[config.mk]
export PLATFORM = ihp-sg13g2
export DESIGN_NAME = uart_tx_serializer
export DESIGN_NICKNAME = d
export VERILOG_FILES = /design/src/rtl/uart_tx_serializer.sv
export SDC_FILE = /design/constraint.sdc
export NUM_CORES = 1
export LEC_CHECK = 0
export BUFFER_PORTS_ARGS = -buffer_cell sg13g2_buf_2
export CAP_MARGIN = 20
export CORE_UTILIZATION = 30
export CTS_CLUSTER_SIZE = 6
export DETAILED_ROUTE_END_ITERATION = 6
export PLACE_DENSITY = 0.49
export SLEW_MARGIN = 20
export SYNTH_ARGS = -nofsm -noshare
export SYNTH_HDL_FRONTEND = slang
export SYNTH_SLANG_ARGS = --single-unit
[constraint.sdc]
create_clock -name clk -period 1 [get_ports clk]
set_input_delay 0.05 -clock clk [delete_from_list [all_inputs] [get_ports clk]]
set_output_delay 0.05 -clock clk [all_outputs]
set_load 0.05 [all_outputs]
[src/rtl/uart_tx_serializer.sv]
// UART transmit serializer: accepts one payload per frame and shifts out
// start, data (LSB first), optional parity and stop bits, one bit per baud_tick.
module uart_tx_serializer #(
  parameter int DATA_BITS  = 8,
  parameter int PARITY_EN  = 0,
  parameter int PARITY_ODD = 0,
  parameter int STOP_BITS  = 1
) (
  input  logic                 clk,
  input  logic                 rst,
  input  logic                 baud_tick,
  input  logic [DATA_BITS-1:0] tx_data,
  input  logic                 tx_valid,
  output logic                 tx_ready,
  output logic                 tx,
  output logic                 tx_busy,
  output logic                 tx_done
);

  localparam int CNT_W = $clog2(DATA_BITS) + 1;
  localparam logic [CNT_W-1:0] LAST_DATA = CNT_W'(DATA_BITS - 1);
  localparam logic [CNT_W-1:0] LAST_STOP = CNT_W'(STOP_BITS - 1);
  localparam logic ODD_BIT = (PARITY_ODD != 0);
  localparam logic HAS_PARITY = (PARITY_EN != 0);

  typedef enum logic [2:0] {
    IDLE,
    SYNC,
    START,
    DATA,
    PARITY,
    STOP
  } state_t;

  state_t               state_q, state_d;
  logic [DATA_BITS-1:0] shift_q, shift_d;
  logic [CNT_W-1:0]     cnt_q, cnt_d;
  logic                 parity_q, parity_d;
  logic                 tx_q, tx_d;
  logic                 done_q, done_d;

  always_ff @(posedge clk or negedge rst) begin
    if (!rst) begin
      state_q  <= IDLE;
      shift_q  <= '0;
      cnt_q    <= '0;
      parity_q <= 1'b0;
      tx_q     <= 1'b1;
      done_q   <= 1'b0;
    end else begin
      state_q  <= state_d;
      shift_q  <= shift_d;
      cnt_q    <= cnt_d;
      parity_q <= parity_d;
      tx_q     <= tx_d;
      done_q   <= done_d;
    end
  end

  always_comb begin
    state_d  = state_q;
    shift_d  = shift_q;
    cnt_d    = cnt_q;
    parity_d = parity_q;
    tx_d     = tx_q;
    done_d   = 1'b0;

    case (state_q)
      // Ticks are deliberately ignored here; SYNC realigns to the next tick.
      IDLE: begin
        tx_d = 1'b1;
        if (tx_valid) begin
          shift_d  = tx_data;
          parity_d = (^tx_data) ^ ODD_BIT;
          cnt_d    = '0;
          state_d  = SYNC;
        end
      end

      SYNC: begin
        tx_d = 1'b1;
        if (baud_tick) begin
          tx_d    = 1'b0;
          cnt_d   = '0;
          state_d = START;
        end
      end

      START: begin
        if (baud_tick) begin
          tx_d    = shift_q[0];
          shift_d = shift_q >> 1;
          cnt_d   = '0;
          state_d = DATA;
        end
      end

      DATA: begin
        if (baud_tick) begin
          if (cnt_q == LAST_DATA) begin
            cnt_d = '0;
            if (HAS_PARITY) begin
              tx_d    = parity_q;
              state_d = PARITY;
            end else begin
              tx_d    = 1'b1;
              state_d = STOP;
            end
          end else begin
            cnt_d   = cnt_q + 1'b1;
            tx_d    = shift_q[0];
            shift_d = shift_q >> 1;
          end
        end
      end

      PARITY: begin
        if (baud_tick) begin
          tx_d    = 1'b1;
          cnt_d   = '0;
          state_d = STOP;
        end
      end

      STOP: begin
        tx_d = 1'b1;
        if (baud_tick) begin
          if (cnt_q == LAST_STOP) begin
            cnt_d   = '0;
            done_d  = 1'b1;
            state_d = IDLE;
          end else begin
            cnt_d = cnt_q + 1'b1;
          end
        end
      end

      default: begin
        tx_d    = 1'b1;
        cnt_d   = '0;
        state_d = IDLE;
      end
    endcase
  end

  assign tx       = tx_q;
  assign tx_done  = done_q;
  assign tx_ready = (state_q == IDLE);
  assign tx_busy  = (state_q != IDLE);

endmodule

[ihp-sg13g2_excerpts/config.mk]
# From ihp-sg13g2/config.mk (excerpt)
# The design's config.mk overrides what is set with ?=.
export DONT_USE_CELLS += \
sg13g2_lgcp_1 \
sg13g2_sighold \
sg13g2_slgcp_1 \
sg13g2_dfrbp_2
export MIN_ROUTING_LAYER    ?= Metal2
export MAX_ROUTING_LAYER    ?= Metal5
[ihp-sg13g2_excerpts/tech.lef]
# From ihp-sg13g2/lef/sg13g2_tech.lef (excerpt)
LAYER Metal1
  TYPE ROUTING ;
  DIRECTION HORIZONTAL ;
  PITCH 0.42 ;
  WIDTH 0.16 ;
END Metal1
LAYER Metal2
  TYPE ROUTING ;
  DIRECTION VERTICAL ;
  PITCH 0.48 ;
  WIDTH 0.20 ;
END Metal2
LAYER Metal3
  TYPE ROUTING ;
  DIRECTION HORIZONTAL ;
  PITCH 0.42 ;
  WIDTH 0.20 ;
END Metal3
LAYER Metal4
  TYPE ROUTING ;
  DIRECTION VERTICAL ;
  PITCH 0.48 ;
  WIDTH 0.20 ;
END Metal4
LAYER Metal5
  TYPE ROUTING ;
  DIRECTION HORIZONTAL ;
  PITCH 0.42 ;
  WIDTH 0.20 ;
END Metal5
# From ihp-sg13g2/lef/sg13g2_stdcell.lef (excerpt)
SITE CoreSite
  CLASS CORE ;
  SIZE 0.48 BY 3.78 ;
END CoreSite
[ihp-sg13g2_excerpts/setRC.tcl]
# From ihp-sg13g2/setRC.tcl (excerpt)
# kohm/um and pF/um, for estimates until the routed wires are extracted.
set_layer_rc -layer Metal2 -resistance 2.53519E-03 -capacitance 1.69121E-04
set_layer_rc -layer Metal3 -resistance 1.54329E-03 -capacitance 1.82832E-04
set_layer_rc -layer Metal4 -resistance 6.31424E-04 -capacitance 1.66454E-04
set_layer_rc -layer Metal5 -resistance 6.84051E-04 -capacitance 8.57431E-05
set_wire_rc -signal -resistance 2.07259E-03 -capacitance 1.73072E-04
set_wire_rc -clock -resistance 2.48603E-03 -capacitance 1.44812E-04
[ihp-sg13g2_excerpts/cells.lib]
/* An excerpt, not the whole library; the values are those that the flow read. Cells: for some kinds
   of gate, the type with the most instances after synthesis of run 1. Some cells of the worst setup
   path after layout of run 1 are included. Some of that path's arcs have their delay table, with
   only the index points near the path's slews and loads. Where several tables fit an arc's edges,
   the slowest sets its delay; tables that set no delay on this path are left out. Further tables
   are examples, with their first few index points only. Everything else is left out. */
/* ihp-sg13g2/lib/sg13g2_stdcell_typ_1p20V_25C.lib */
library (sg13g2_stdcell_typ_1p20V_25C) {
  delay_model : table_lookup;
  capacitive_load_unit (1,pf);
  leakage_power_unit : "1pW";
  time_unit : "1ns";
  voltage_unit : "1V";
  nom_temperature : 25;
  nom_voltage : 1.2;
  operating_conditions (sg13g2_stdcell_typ_1p20V_25C) {
    process : 1;
    temperature : 25;
    voltage : 1.2;
  }
  power_lut_template (POWER_7x7ds1) {
    variable_1 : input_transition_time;
    variable_2 : total_output_net_capacitance;
  }
  lu_table_template (TIMING_DELAY_7x7ds1) {
    variable_1 : input_net_transition;
    variable_2 : total_output_net_capacitance;
  }
  power_lut_template (passive_POWER_7x1ds1) {
    variable_1 : input_transition_time;
  }
  cell (sg13g2_buf_2) {
    area : 9.072;
    pin (X) {
      direction : "output";
      function : "A";
      max_capacitance : 0.6;
      timing () {
        related_pin : "A";
        timing_sense : positive_unate;
        timing_type : combinational;
        cell_fall (TIMING_DELAY_7x7ds1) {
          index_1 ("0.0186, 0.0966");
          index_2 ("0.001, 0.0468, 0.078");
          values ( \
            "0.0610477, 0.122568, 0.157706", \
            "0.0973287, 0.160149, 0.195372" \
          );
        }
      }
    }
    pin (A) {
      direction : "input";
      capacitance : 0.00261926;
    }
  }
  cell (sg13g2_dfrbpq_1) {
    area : 48.9888;
    cell_leakage_power : 510.516;
    pin (Q) {
      direction : "output";
      function : "IQ";
      max_capacitance : 0.3;
      timing () {
        related_pin : "CLK";
        timing_sense : non_unate;
        timing_type : rising_edge;
        cell_rise (TIMING_DELAY_7x7ds1) {
          index_1 ("0.0186, 0.0966, 0.174");
          index_2 ("0.001, 0.0234, 0.039");
          values ( \
            "0.156312, 0.221556, 0.264872", \
            "0.193883, 0.259702, 0.303134", \
            "0.219552, 0.28525, 0.328671" \
          );
        }
      }
    }
    pin (CLK) {
      direction : "input";
      capacitance : 0.00276968;
      internal_power () {
        rise_power (passive_POWER_7x1ds1) {
          index_1 ("0.0186, 0.0966, 0.174");
          values ( \
            "0.0110468, 0.0106605, 0.0106869" \
          );
        }
      }
    }
    pin (D) {
      direction : "input";
      capacitance : 0.00141962;
    }
    pin (RESET_B) {
      direction : "input";
      capacitance : 0.00508666;
    }
    ff (IQ,IQN) {
      clear : "RESET_B'";
      clocked_on : "CLK";
      next_state : "D";
    }
  }
  cell (sg13g2_inv_1) {
    area : 5.4432;
    cell_leakage_power : 63.0032;
    pin (Y) {
      direction : "output";
      function : "!(A)";
      max_capacitance : 0.3;
    }
    pin (A) {
      direction : "input";
      capacitance : 0.00286745;
    }
  }
  cell (sg13g2_mux2_1) {
    area : 18.144;
    cell_leakage_power : 246.339;
    pin (X) {
      direction : "output";
      function : "(!S*A0)+(S*A1)";
      max_capacitance : 0.3;
      timing () {
        related_pin : "S";
        timing_sense : negative_unate;
        timing_type : combinational;
        when : "(A0 * !A1)";
        cell_rise (TIMING_DELAY_7x7ds1) {
          index_1 ("0.0186, 0.0966");
          index_2 ("0.001, 0.0234");
          values ( \
            "0.115562, 0.184804", \
            "0.148863, 0.218209" \
          );
        }
      }
      internal_power () {
        related_pin : "S";
        rise_power (POWER_7x7ds1) {
          index_1 ("0.0186, 0.0966");
          index_2 ("0.001, 0.0234");
          values ( \
            "0.00907677, 0.00945737", \
            "0.00898543, 0.00934673" \
          );
        }
      }
    }
    pin (A0) {
      direction : "input";
      capacitance : 0.00278055;
    }
    pin (A1) {
      direction : "input";
      capacitance : 0.00288461;
    }
    pin (S) {
      direction : "input";
      capacitance : 0.00505031;
    }
  }
  cell (sg13g2_nand3_1) {
    area : 9.072;
    pin (Y) {
      direction : "output";
      function : "!(A*B*C)";
      max_capacitance : 0.3;
      timing () {
        related_pin : "C";
        timing_sense : negative_unate;
        timing_type : combinational;
        cell_fall (TIMING_DELAY_7x7ds1) {
          index_1 ("0.0966, 0.174");
          index_2 ("0.001, 0.0234");
          values ( \
            "0.0828929, 0.223763", \
            "0.099889, 0.250183" \
          );
        }
      }
    }
    pin (A) {
      direction : "input";
      capacitance : 0.00287977;
    }
    pin (B) {
      direction : "input";
      capacitance : 0.00300949;
    }
    pin (C) {
      direction : "input";
      capacitance : 0.00297917;
    }
  }
  cell (sg13g2_nor3_2) {
    area : 16.3296;
    pin (Y) {
      direction : "output";
      function : "!(A+B+C)";
      max_capacitance : 0.6;
      timing () {
        related_pin : "C";
        timing_sense : negative_unate;
        timing_type : combinational;
        cell_rise (TIMING_DELAY_7x7ds1) {
          index_1 ("0.0186, 0.0966, 0.174");
          index_2 ("0.001, 0.0468");
          values ( \
            "0.0462979, 0.253526", \
            "0.0695274, 0.282839", \
            "0.0837911, 0.313448" \
          );
        }
      }
    }
    pin (A) {
      direction : "input";
      capacitance : 0.00575969;
    }
    pin (B) {
      direction : "input";
      capacitance : 0.0057518;
    }
    pin (C) {
      direction : "input";
      capacitance : 0.00557185;
    }
  }
}
The excerpt's cells in the synthesized netlist of run 1:

Instances and area
* dfrbpq_1: count 17, total area 832.8 µm²
* mux2_1: count 17, total area 308.4 µm²
* inv_1: count 6, total area 32.7 µm²
* nand3_1: count 3, total area 27.2 µm²
* nor3_2: count 1, total area 16.3 µm²
* buf_2: count 1, total area 9.1 µm²
* other types (18): count 49, total area 529.7 µm²
* all cells: count 94, total area 1756.2 µm²

Worst setup path after layout of run 1, arc by arc:

Extracted parasitics: loads include the wires, and delays are computed at the effective capacitance, not at the whole load.

* kind: flip-flop to flip-flop
* clock arrival at the launching flip-flop: 0.1834 ns

Arc by arc
* dfrbpq_1: arc CLK->Q, transitions rise->rise, wire delay to the input 0.0000 ns, input slew 0.0389 ns, fanout 7, load 0.0286 pF, arc delay 0.2457 ns
* nand3_1: arc C->Y, transitions rise->fall, wire delay to the input 0.0005 ns, input slew 0.1218 ns, fanout 2, load 0.0095 pF, arc delay 0.1428 ns
* nor3_2: arc C->Y, transitions fall->rise, wire delay to the input 0.0001 ns, input slew 0.1072 ns, fanout 2, load 0.0112 pF, arc delay 0.1193 ns
* nor2_2: arc B->Y, transitions rise->fall, wire delay to the input 0.0001 ns, input slew 0.1132 ns, fanout 2, load 0.0084 pF, arc delay 0.0579 ns
* buf_2: arc A->X, transitions fall->fall, wire delay to the input 0.0001 ns, input slew 0.0396 ns, fanout 4, load 0.0307 pF, arc delay 0.1104 ns
* mux2_1: arc S->X, transitions fall->rise, wire delay to the input 0.0008 ns, input slew 0.0592 ns, fanout 1, load 0.0049 pF, arc delay 0.1449 ns

* arrival time: 1.0061 ns
* data required time: 1.0653 ns
* setup slack: 0.0592 ns

==> results of run 1 <==
report_power, final:
part | switching, mW | internal, mW
Sequential | 0.145 | 1.26
Combinational | 0.426 | 0.598
Clock | 0.169 | 0.193
critical path, delay by kind of cell, from the launching register on:
kind | cells | cell delay, ns
buffers and inverters | 1 | 0.11
AND/OR/NAND/NOR | 3 | 0.32
flip-flops | 1 | 0.25
multiplexers | 1 | 0.14
registers in the layout, indices dropped and copies added, names as in the netlist:
| signal | cells |
|---|---|
| cnt_q | 4 |
| shift_q | 8 |
| state_q | 3 |
| tx | 1 |
| tx_done | 1 |
per-layer routing:
layer | vias to the layer above | share of wire [%] | track usage (%)
Metal5 | - | 0 | 0
Metal4 | 0 | 1.2 | 0
Metal3 | 11 | 47 | 6.23
Metal2 | 338 | 52 | 8.74
Metal1 | 423 | - | -
final timing paths:
| path | startpoint | endpoint | slack (ns) |
|---|---|---|---|
| min in group asynchronous | rst | shift_q[5] | 0.11 |
| setup reg to reg | cnt_q[0] | shift_q[0] | 0.06 |
| max in group asynchronous | rst | cnt_q[0] | 0.68 |
| hold reg to reg | shift_q[4] | shift_q[4] | 0.32 |
| setup / recovery | cnt_q[0] | shift_q[0] | 0.06 |
| hold / removal | baud_tick | cnt_q[3] | 0.1 |
cell type report:
cell class	instances	area [sq um]	share of cell area, %
Clock buffer	5	72.6	3.44
Clock inverter	3	16.3	0.774
Inverter	6	34.5	1.63
Multi-Input combinational cell	68	831	39.4
Sequential cell	17	838	39.7
Timing Repair Buffer	34	318	15.0
cells by family after synthesis:
family | after synthesis
buffers and inverters | 9
flip-flops | 17
AND/OR/NAND/NOR | 36
multiplexers | 18
AO/OA/AOI/OAI | 14
cells in the final DEF (no fill, tap or decap), types with 4 or more instances in the layout:
master,Yosys,routed
a21oi_1,5,5
buf_1,0,11
buf_2,1,21
buf_4,0,5
dfrbpq_1,17,14
inv_1,6,8
mux2_1,17,17
nand2_1,5,5
nand2b_1,4,4
nor2_1,4,4
nor2b_1,5,5
o21ai_1,4,4
metrics by stage:
stage,setup TNS (ns),std cells,area (sq um),hold slack [ns],utilization [%]
6_report,0,133,2110,0.0972,38.7
5_1_grt,-0.0274,133,2110,0.101,38.7
4_1_cts,0,132,2080,0.100,38.2
3_5_place_dp,-0.111,122,1970,0.299,36.2
3_3_place_gp,0,122,1970,0.299,36.2
2_1_floorplan,0,94,1760,0.147,-
repair_timing:
action	CTS	global route
resized for setup	0	8
gates cloned	0	0
setup buffers	2	1
endpoints found under the setup margin	8	12
pin swaps	1	1
==> summary.md, run 1 <==
| Metric | Value |
|---|---|
| Top-area cell type share of the netlist area | 47.4% |
| Xor and xnor area share after synthesis | 0% |
| Initial drt markers | 32 |
| Hpwl dp | 2250 um |
| Post-synthesis mux area share | 18.7% |
| Die H | 112 um |
| Simple-Gate Fraction of Synth Area | 19.4% |
| Syn Std Cell Area | 1760 sq um |
| Path depth of the worst reg2reg path | 5 |
| Register area share after synthesis | 47.4% |
| Max Cap Violations | 0 |
| Outcome | complete, no violations |
| WHS Path Cells | 3 |
| Endpoints failing hold | 0 |
| Syn nets | 106 |
| Predominant post-synthesis flop cell | dfrbpq_1 |
| IO Count | 16 |
| Worst path required time | 1.07 ns |
| Core Region | 5450 sq um |
| # setup viols final | 0 |
| Initial antenna violation count | 0 |
| Initial DRT Pass Iterations | 4 |
| Synth top area cells | dfrbpq_1, mux2_1, a21oi_1, buf_16, nor2b_1 |
| Wirelength per Cell | 23.2 um |
| Vias in the first global route | 836 |
| Die X | 112 um |
| GRT Overall Usage | 3.67% |
| Synth Area per Inst | 18.7 sq um |
| Max-slew headroom | 93.6% |
| Fraction of layout cells with a size suffix above 1 | 30.1% |
| GRT overflow | 0 |
| Routed wl Metal3 | 1440 um |
| Core Rows | 19 |
| Pre-CTS WS | -0.0205 ns |
| Routed Metal2 length | 1610 um |
| WL Metal4 | 36 um |
| VDD IR max | 0.0167 V |
| First-pass GRT wire length | 4960 um |
| Maximum clock rate | 1060 MHz |
| Latest clock arrival within the worst-skew pair | 0.19 ns |
| Post-synth cell types | 24 |
| Antenna fix cells | 0 |
| Layout Skew | 0.00637 ns |
| Post-synth top cells | dfrbpq_1, mux2_1, inv_1 |
| Routability cong. | 0.455 |
| Leakage | 218 nW |
| Crit path cell chain | nand3_1, nor3_2, nor2_2, buf_2, mux2_1 |
| CP Max Fanout | 7 |
| Setup crit start kind | flip-flop |
| Hold buffer count at cts | 0 |
| Setup WS post-layout | 0.0592 ns |
| P per Cell Area | 1320 nW/um^2 |
| # fillers | 349 |
| Clk buf depth | 2 |
| Crit path max-delay cell type | dfrbpq_1 |
| Max-fanout violation count | 0 |
| Routed WL | 3090 um |
| Cell accounting for the most synthesized area | dfrbpq_1 |
| CTS clk-pin slew, worst paths | 0.04 ns |
| Pwr Total | 2.80 mW |
| Worst Setup End Kind | flip-flop |
| Crit share post-route | 94.1% |
| CTS sink count | 17 |
| Fin nets | 144 |
| CTS H-tree depth | 2 |
| Worst hold path class | in2reg |
| IO Port Bufs | 15 |
| Largest family of logic cells by synthesized area | simple AND/OR/NAND/NOR gates |
| Slew @ Worst Pin | 0.160 ns |
| Fin. max-slew vios | 0 |
| DIE AREA | 12400 sq um |
| Compound-cell area share of the yosys netlist | 8.16% |
| Num CTS Buffers | 5 |
| Average via count per standard cell | 5.80 |
| Yosys warns | 1 |
| Synth-to-Final Area Change | 20.1% |
| Final min period | 0.941 ns |
| Synthesized flop and latch total | 17 |
| Clock root cell | buf_4 |
| Number of routed nets with antenna violations | 0 |
| Post-route DRC | 0 |
| Syn Inst Count | 94 |
| Tap cell count | 0 |
| Worst path max stage delay | 0.25 ns |
| Starting Density | 32.2% |
| Crit Path Class | reg2reg |
| Crit path DAT | 1.01 ns |
| Pin count of the biggest net entering global routing | 9 |
| Vias post-DR | 772 |
| TritonCTS clock tree | built |
Power figures use the tool's default switching activity.
==> inputs of run 2 (changes only) <==
--- a/config.mk
+++ b/config.mk
@@ -7,10 +7,13 @@
 export LEC_CHECK = 0
 export BUFFER_PORTS_ARGS = -buffer_cell sg13g2_buf_2
 export CAP_MARGIN = 20
+export CELL_PAD_IN_SITES_DETAIL_PLACEMENT = 1
+export CELL_PAD_IN_SITES_GLOBAL_PLACEMENT = 1
+export CORE_ASPECT_RATIO = 1.1
 export CORE_UTILIZATION = 30
 export CTS_CLUSTER_SIZE = 6
 export DETAILED_ROUTE_END_ITERATION = 6
-export PLACE_DENSITY = 0.49
+export PLACE_DENSITY = 0.57
 export SLEW_MARGIN = 20
 export SYNTH_ARGS = -nofsm -noshare
 export SYNTH_HDL_FRONTEND = slang
==> summary.md, run 2 (synthesis gave the netlist of run 1 again) <==
| Metric | Value |
|---|---|
| Outcome | complete, no violations (unchanged) |
| Leakage | 211 nW (was 218 nW) |
| Hpwl dp | 2470 um (was 2250 um) |
| Layout Skew | 0.00390 ns (was 0.00637 ns) |
| Synth-to-Final Area Change | 19.2% (was 20.1%) |
| Commonest non-fill, non-tap cells in the layout | buf_2, mux2_1, dfrbpq_1 (unchanged) |
| Initial antenna violation count | 0 (unchanged) |
| Crit path cell chain | nor2b_2, a221oi_1, buf_2, mux2_2 (was nand3_1, nor3_2, nor2_2, buf_2, mux2_1) |
| Biggest regs | shift_q (8), cnt_q (4), state_q (3) (unchanged) |
| Pwr Total | 2.76 mW (was 2.80 mW) |
| Fin. max-slew vios | 0 (unchanged) |
| Worst path max stage delay | 0.22 ns (was 0.25 ns) |
| TritonCTS clock tree | built (unchanged) |
| IO Port Bufs | 15 (unchanged) |
| Routability cong. | 0.464 (was 0.455) |
| Hold buffer count at cts | 0 (unchanged) |
| Reg-to-Reg Start | state_q[2] (was cnt_q[0]) |
| Core Region | 5480 sq um (was 5450 sq um) |
| Post-route DRC | 0 (unchanged) |
| Vias post-DR | 790 (was 772) |
| Post-layout util | 38.2% (was 38.7%) |
| Worst Path Buf+Inv | 1 (unchanged) |
| Fraction of layout cells with a size suffix above 1 | 28.0% (was 30.1%) |
| Setup crit start kind | flip-flop (unchanged) |
| Placed Area | 1940 sq um (was 1970 sq um) |
| Clk buf depth | 2 (unchanged) |
| Max-slew headroom | 93.7% (was 93.6%) |
| First-pass GRT wire length | 5280 um (was 4960 um) |
| Number of routed nets with antenna violations | 0 (unchanged) |
| Die X | 108 um (was 112 um) |
| CTS H-tree depth | 2 (unchanged) |
| Average via count per standard cell | 5.98 (was 5.80) |
| FF-to-FF setup slack | 0.05 ns (was 0.06 ns) |
| Pin count of the biggest net entering global routing | 9 (unchanged) |
| Initial drt markers | 57 (was 32) |
| # fillers | 391 (was 349) |
| Die H | 115 um (was 112 um) |
| Worst path required time | 1.07 ns (about the same) |
| Num CTS Buffers | 5 (unchanged) |
| DIE AREA | 12400 sq um (about the same) |
| Final min period | 0.947 ns (was 0.941 ns) |
| Clock root cell | buf_4 (unchanged) |
| Endpoints failing hold | 0 (unchanged) |
| Post-route cell area | 2090 sq um (was 2110 sq um) |
| VDD IR max | 0.00826 V (was 0.0167 V) |
| Most common cell after layout, fill and taps aside | buf_2 (unchanged) |
| Family with the most delay on the worst path | flip-flops (was simple AND/OR/NAND/NOR gates) |
| Tap cell count | 0 (unchanged) |
| Initial DRT Pass Iterations | 4 (unchanged) |
| IO Count | 16 (unchanged) |
| CTS clk-pin slew, worst paths | 0.04 ns (about the same) |
| Max-fanout violation count | 0 (unchanged) |
| GRT Overall Usage | 3.84% (was 3.67%) |
| Crit Path Class | reg2reg (unchanged) |
| Max FFs per register | 8 (unchanged) |
| Maximum clock rate | 1060 MHz (about the same) |
| GRT overflow | 0 (unchanged) |
| Starting Density | 32.1% (was 32.2%) |
| Core Rows | 20 (was 19) |
| CP Max Fanout | 7 (unchanged) |
| Routed WL | 3250 um (was 3090 um) |
| Slew @ Worst Pin | 0.158 ns (was 0.160 ns) |
| # setup viols final | 0 (unchanged) |
| R2R Path End | cnt_q[0] (was shift_q[0]) |
| P per Cell Area | 1320 nW/um^2 (about the same) |
| Latest clock arrival within the worst-skew pair | 0.18 ns (was 0.19 ns) |
| Largest Register | shift_q (unchanged) |
| Crit path max-delay cell type | dfrbpq_2 (was dfrbpq_1) |
| Path depth of the worst reg2reg path | 4 (was 5) |
| Vias in the first global route | 857 (was 836) |
| Antenna fix cells | 0 (unchanged) |
| CTS sink count | 17 (unchanged) |
| Worst hold path class | in2async (was in2reg) |
| Wirelength per Cell | 24.6 um (was 23.2 um) |
| Crit share post-route | 94.7% (was 94.1%) |
| Worst Setup End Kind | flip-flop (unchanged) |
| Fin nets | 143 (was 144) |
| Crit path DAT | 1.02 ns (was 1.01 ns) |
| Max Cap Violations | 0 (unchanged) |
==> run 2: worst register-to-register path: stages (launching register included) <==
cell      delay, ns
dfrbpq_2       0.22
nor2b_2        0.11
a221oi_1       0.18
buf_2          0.14
mux2_2         0.18
==> run 2: metal layers <==
layer   up-vias  wire [um]  GRT usage, %
Metal2      364       1840          9.26
Metal1      422          -             -
Metal5        -          0             0
Metal4        0         21             0
Metal3        4       1390          6.31
==> run 2: repair_timing <==
action                                  in CTS  in global routing
gates resized for setup                      1                  7
setup buffers                                1                  1
endpoints found under the setup margin       9                 14
pin swaps                                    1                  0
==> run 2: where the power goes <==
part	switching [mW]	internal, mW
clock	0.162	0.192
combinational	0.417	0.567
sequential	0.154	1.27
==> run 2: how the worst max path moves through the flow <==
stage	from	slack, ns	depth (start not counted)	endpoint
after floorplan	state_q[2]	0.06	4	cnt_q[0]
after global placement	state_q[1]	0.005	4	shift_q[5]
after detailed placement	state_q[1]	-0.06	4	shift_q[5]
after CTS	state_q[2]	0.001	5	cnt_q[2]
after global routing	state_q[1]	-0.006	6	cnt_q[1]
final	state_q[2]	0.05	4	cnt_q[0]
==> run 2: final cells by class <==
cell class / count / area [sq um] / area share, %
flip-flops and latches: 17 / 838 / 40.0
multi-input cells: 68 / 831 / 39.7
clock inverters: 3 / 16.3 / 0.780
inverters: 6 / 32.7 / 1.56
clock buffers: 5 / 72.6 / 3.47
repair buffers: 33 / 303 / 14.5
==> run 2: stage by stage <==
stage,TNS [ns],setup slack (ns),std cells,hold WS [ns]
5_1_grt,-0.0112,-0.00642,132,0.111
3_3_place_gp,0,0.00497,122,0.303
6_report,0,0.0530,132,0.109
3_5_place_dp,-0.415,-0.0591,122,0.297
4_1_cts,0,0.00137,131,0.101
2_1_floorplan,0,0.0602,94,0.147
==> inputs of run 3 (changes only) <==
==> constraint.sdc (replaced) <==
create_clock -name clk -period 1.1 [get_ports clk]
set_input_delay 0.055 -clock clk [delete_from_list [all_inputs] [get_ports clk]]
set_output_delay 0.055 -clock clk [all_outputs]
set_load 0.05 [all_outputs]
==> summary.md, run 3 (synthesis gave the netlist of run 1 again) <==
| Metric | Value |
|---|---|
| Post-route cell area | 2030 sq um (was 2090 sq um) |
| Initial antenna violation count | 0 (unchanged) |
| Post-route DRC | 0 (unchanged) |
| Num CTS Buffers | 5 (unchanged) |
| Max-fanout violation count | 0 (unchanged) |
| Int Power | 1.81 mW (was 2.02 mW) |
| Wirelength per Cell | 25.5 um (was 24.6 um) |
| Commonest non-fill, non-tap cells in the layout | mux2_1, dfrbpq_1, buf_2 (was buf_2, mux2_1, dfrbpq_1) |
| P per Cell Area | 1210 nW/um^2 (was 1320 nW/um^2) |
| Routed Metal2 length | 1850 um (was 1840 um) |
| CTS clk-pin slew, worst paths | 0.04 ns (about the same) |
| Routed wl Metal3 | 1350 um (was 1390 um) |
| Starting Density | 32.1% (unchanged) |
| Pre-CTS WS | 0.0403 ns (was -0.0591 ns) |
| Setup crit start kind | flip-flop (unchanged) |
| Initial DRT Pass Iterations | 4 (unchanged) |
| CP Max Fanout | 6 (was 7) |
| Latest clock arrival within the worst-skew pair | 0.19 ns (was 0.18 ns) |
| Crit Path Class | reg2reg (unchanged) |
| Worst Setup End Kind | flip-flop (unchanged) |
| Pwr Total | 2.47 mW (was 2.76 mW) |
| Crit path DAT | 1.08 ns (was 1.02 ns) |
| Core Region | 5480 sq um (unchanged) |
| CTS sink count | 17 (unchanged) |
| IO Port Bufs | 15 (unchanged) |
| Die X | 108 um (unchanged) |
| GRT overflow | 0 (unchanged) |
| Core Rows | 20 (unchanged) |
| Crit share post-route | 93.8% (was 94.7%) |
| Hold slack | 0.0871 ns (was 0.109 ns) |
| Flop pwr share | 51.8% (was 51.5%) |
| FF-to-FF setup slack | 0.07 ns (was 0.05 ns) |
| Antenna fix cells | 0 (unchanged) |
| Clock root cell | buf_4 (unchanged) |
| Final min period | 1.03 ns (was 0.947 ns) |
| Placed Area | 1910 sq um (was 1940 sq um) |
| Fin nets | 139 (was 143) |
| Max-slew headroom | 91.4% (was 93.7%) |
| Tap cell count | 0 (unchanged) |
| P_sw | 0.660 mW (was 0.734 mW) |
| Path depth of the worst reg2reg path | 6 (was 4) |
| Die H | 115 um (unchanged) |
| Outcome | complete, no violations (unchanged) |
| Slew @ Worst Pin | 0.215 ns (was 0.158 ns) |
| TritonCTS clock tree | built (unchanged) |
| Maximum clock rate | 969 MHz (was 1060 MHz) |
| Reg-to-Reg Start | state_q[2] (unchanged) |
| Average via count per standard cell | 6.03 (was 5.98) |
| WL Metal4 | 63 um (was 21 um) |
| Crit path from | state_q[2] (unchanged) |
| Max FFs per register | 8 (unchanged) |
| Setup WS post-layout | 0.0680 ns (was 0.0530 ns) |
| Largest Register | shift_q (unchanged) |
| Post-layout util | 37.1% (was 38.2%) |
| Post-Place Cells | 118 (was 122) |
| Fraction of layout cells with a size suffix above 1 | 23.4% (was 28.0%) |
| First-pass GRT wire length | 5120 um (was 5280 um) |
| CTS H-tree depth | 2 (unchanged) |
| Setup TNS | 0 ns (unchanged) |
| Routed WL | 3260 um (was 3250 um) |
| Vias in the first global route | 822 (was 857) |
| Vias post-DR | 772 (was 790) |
| GRT Overall Usage | 3.85% (was 3.84%) |
| Endpoints failing hold | 0 (unchanged) |
| DIE AREA | 12400 sq um (unchanged) |
| Hpwl dp | 2470 um (about the same) |
| Layout Skew | 0.00715 ns (was 0.00390 ns) |
| Clock network fraction of total power | 13.3% (was 12.9%) |
| Pin count of the biggest net entering global routing | 9 (unchanged) |
| # setup viols final | 0 (unchanged) |
| Routability cong. | 0.458 (was 0.464) |
| Max Cap Violations | 0 (unchanged) |
| VDD IR max | 0.00863 V (was 0.00826 V) |
| Non-filler instance count after layout | 128 (was 132) |
| Number of routed nets with antenna violations | 0 (unchanged) |
| Switch share | 26.8% (was 26.6%) |
| Synth-to-Final Area Change | 15.7% (was 19.2%) |
| Fin. max-slew vios | 0 (unchanged) |
| Leakage | 211 nW (about the same) |
| Clk buf depth | 2 (unchanged) |
| Initial drt markers | 54 (was 57) |
| Comb pwr share | 34.8% (was 35.7%) |
| Worst hold path class | in2async (unchanged) |
| Worst path required time | 1.15 ns (was 1.07 ns) |
| IO Count | 16 (unchanged) |
| Biggest regs | shift_q (8), cnt_q (4), state_q (3) (unchanged) |
==> run 3: worst max-delay path, stage by stage, from the launching register on <==
cell      delay [ns]
dfrbpq_1        0.23
buf_1           0.13
nor4_1          0.19
a221oi_1        0.09
buf_2           0.13
nand2b_1        0.09
o21ai_1         0.05
==> run 3: layer usage <==
| layer | GRT usage, % | vias up | part of all wire, % |
|---|---|---|---|
| Metal1 | - | 414 | - |
| Metal4 | 0 | 0 | 1.9 |
| Metal5 | 0 | - | 0 |
| Metal3 | 5.83 | 18 | 41 |
| Metal2 | 9.92 | 340 | 57 |
==> run 3: worst paths after layout <==
check                        endpoint
max                          cnt_q[2]
min                        shift_q[2]
max reg2reg                  cnt_q[2]
min reg2reg                shift_q[4]
max in group asynchronous  state_q[2]
min in group clk           state_q[0]
==> run 3: what timing repair did <==
item                                    4_1_cts  5_1_grt
gates resized for setup                       0        0
hold buffers                                  0        0
endpoints found under the setup margin        0       12
setup buffers                                 0        2
==> run 3: area by class of cell <==
class	instances	area [sq um]
Timing Repair Buffer	29	258
Clock inverter	3	16.3
Sequential cell	17	833
Clock buffer	5	72.6
Inverter	6	32.7
Multi-Input combinational cell	68	820
Fill cell	403	3450
==> run 3: power by group through the flow <==
stage / registers [mW] / logic, mW / clock network (mW)
final: 1.28 / 0.859 / 0.329
after global placement: 1.28 / 0.807 / 0
after CTS: 1.28 / 0.831 / 0.337
after global routing: 1.30 / 0.942 / 0.367
after detailed placement: 1.29 / 0.823 / 0
after floorplan: 1.24 / 0.696 / 0
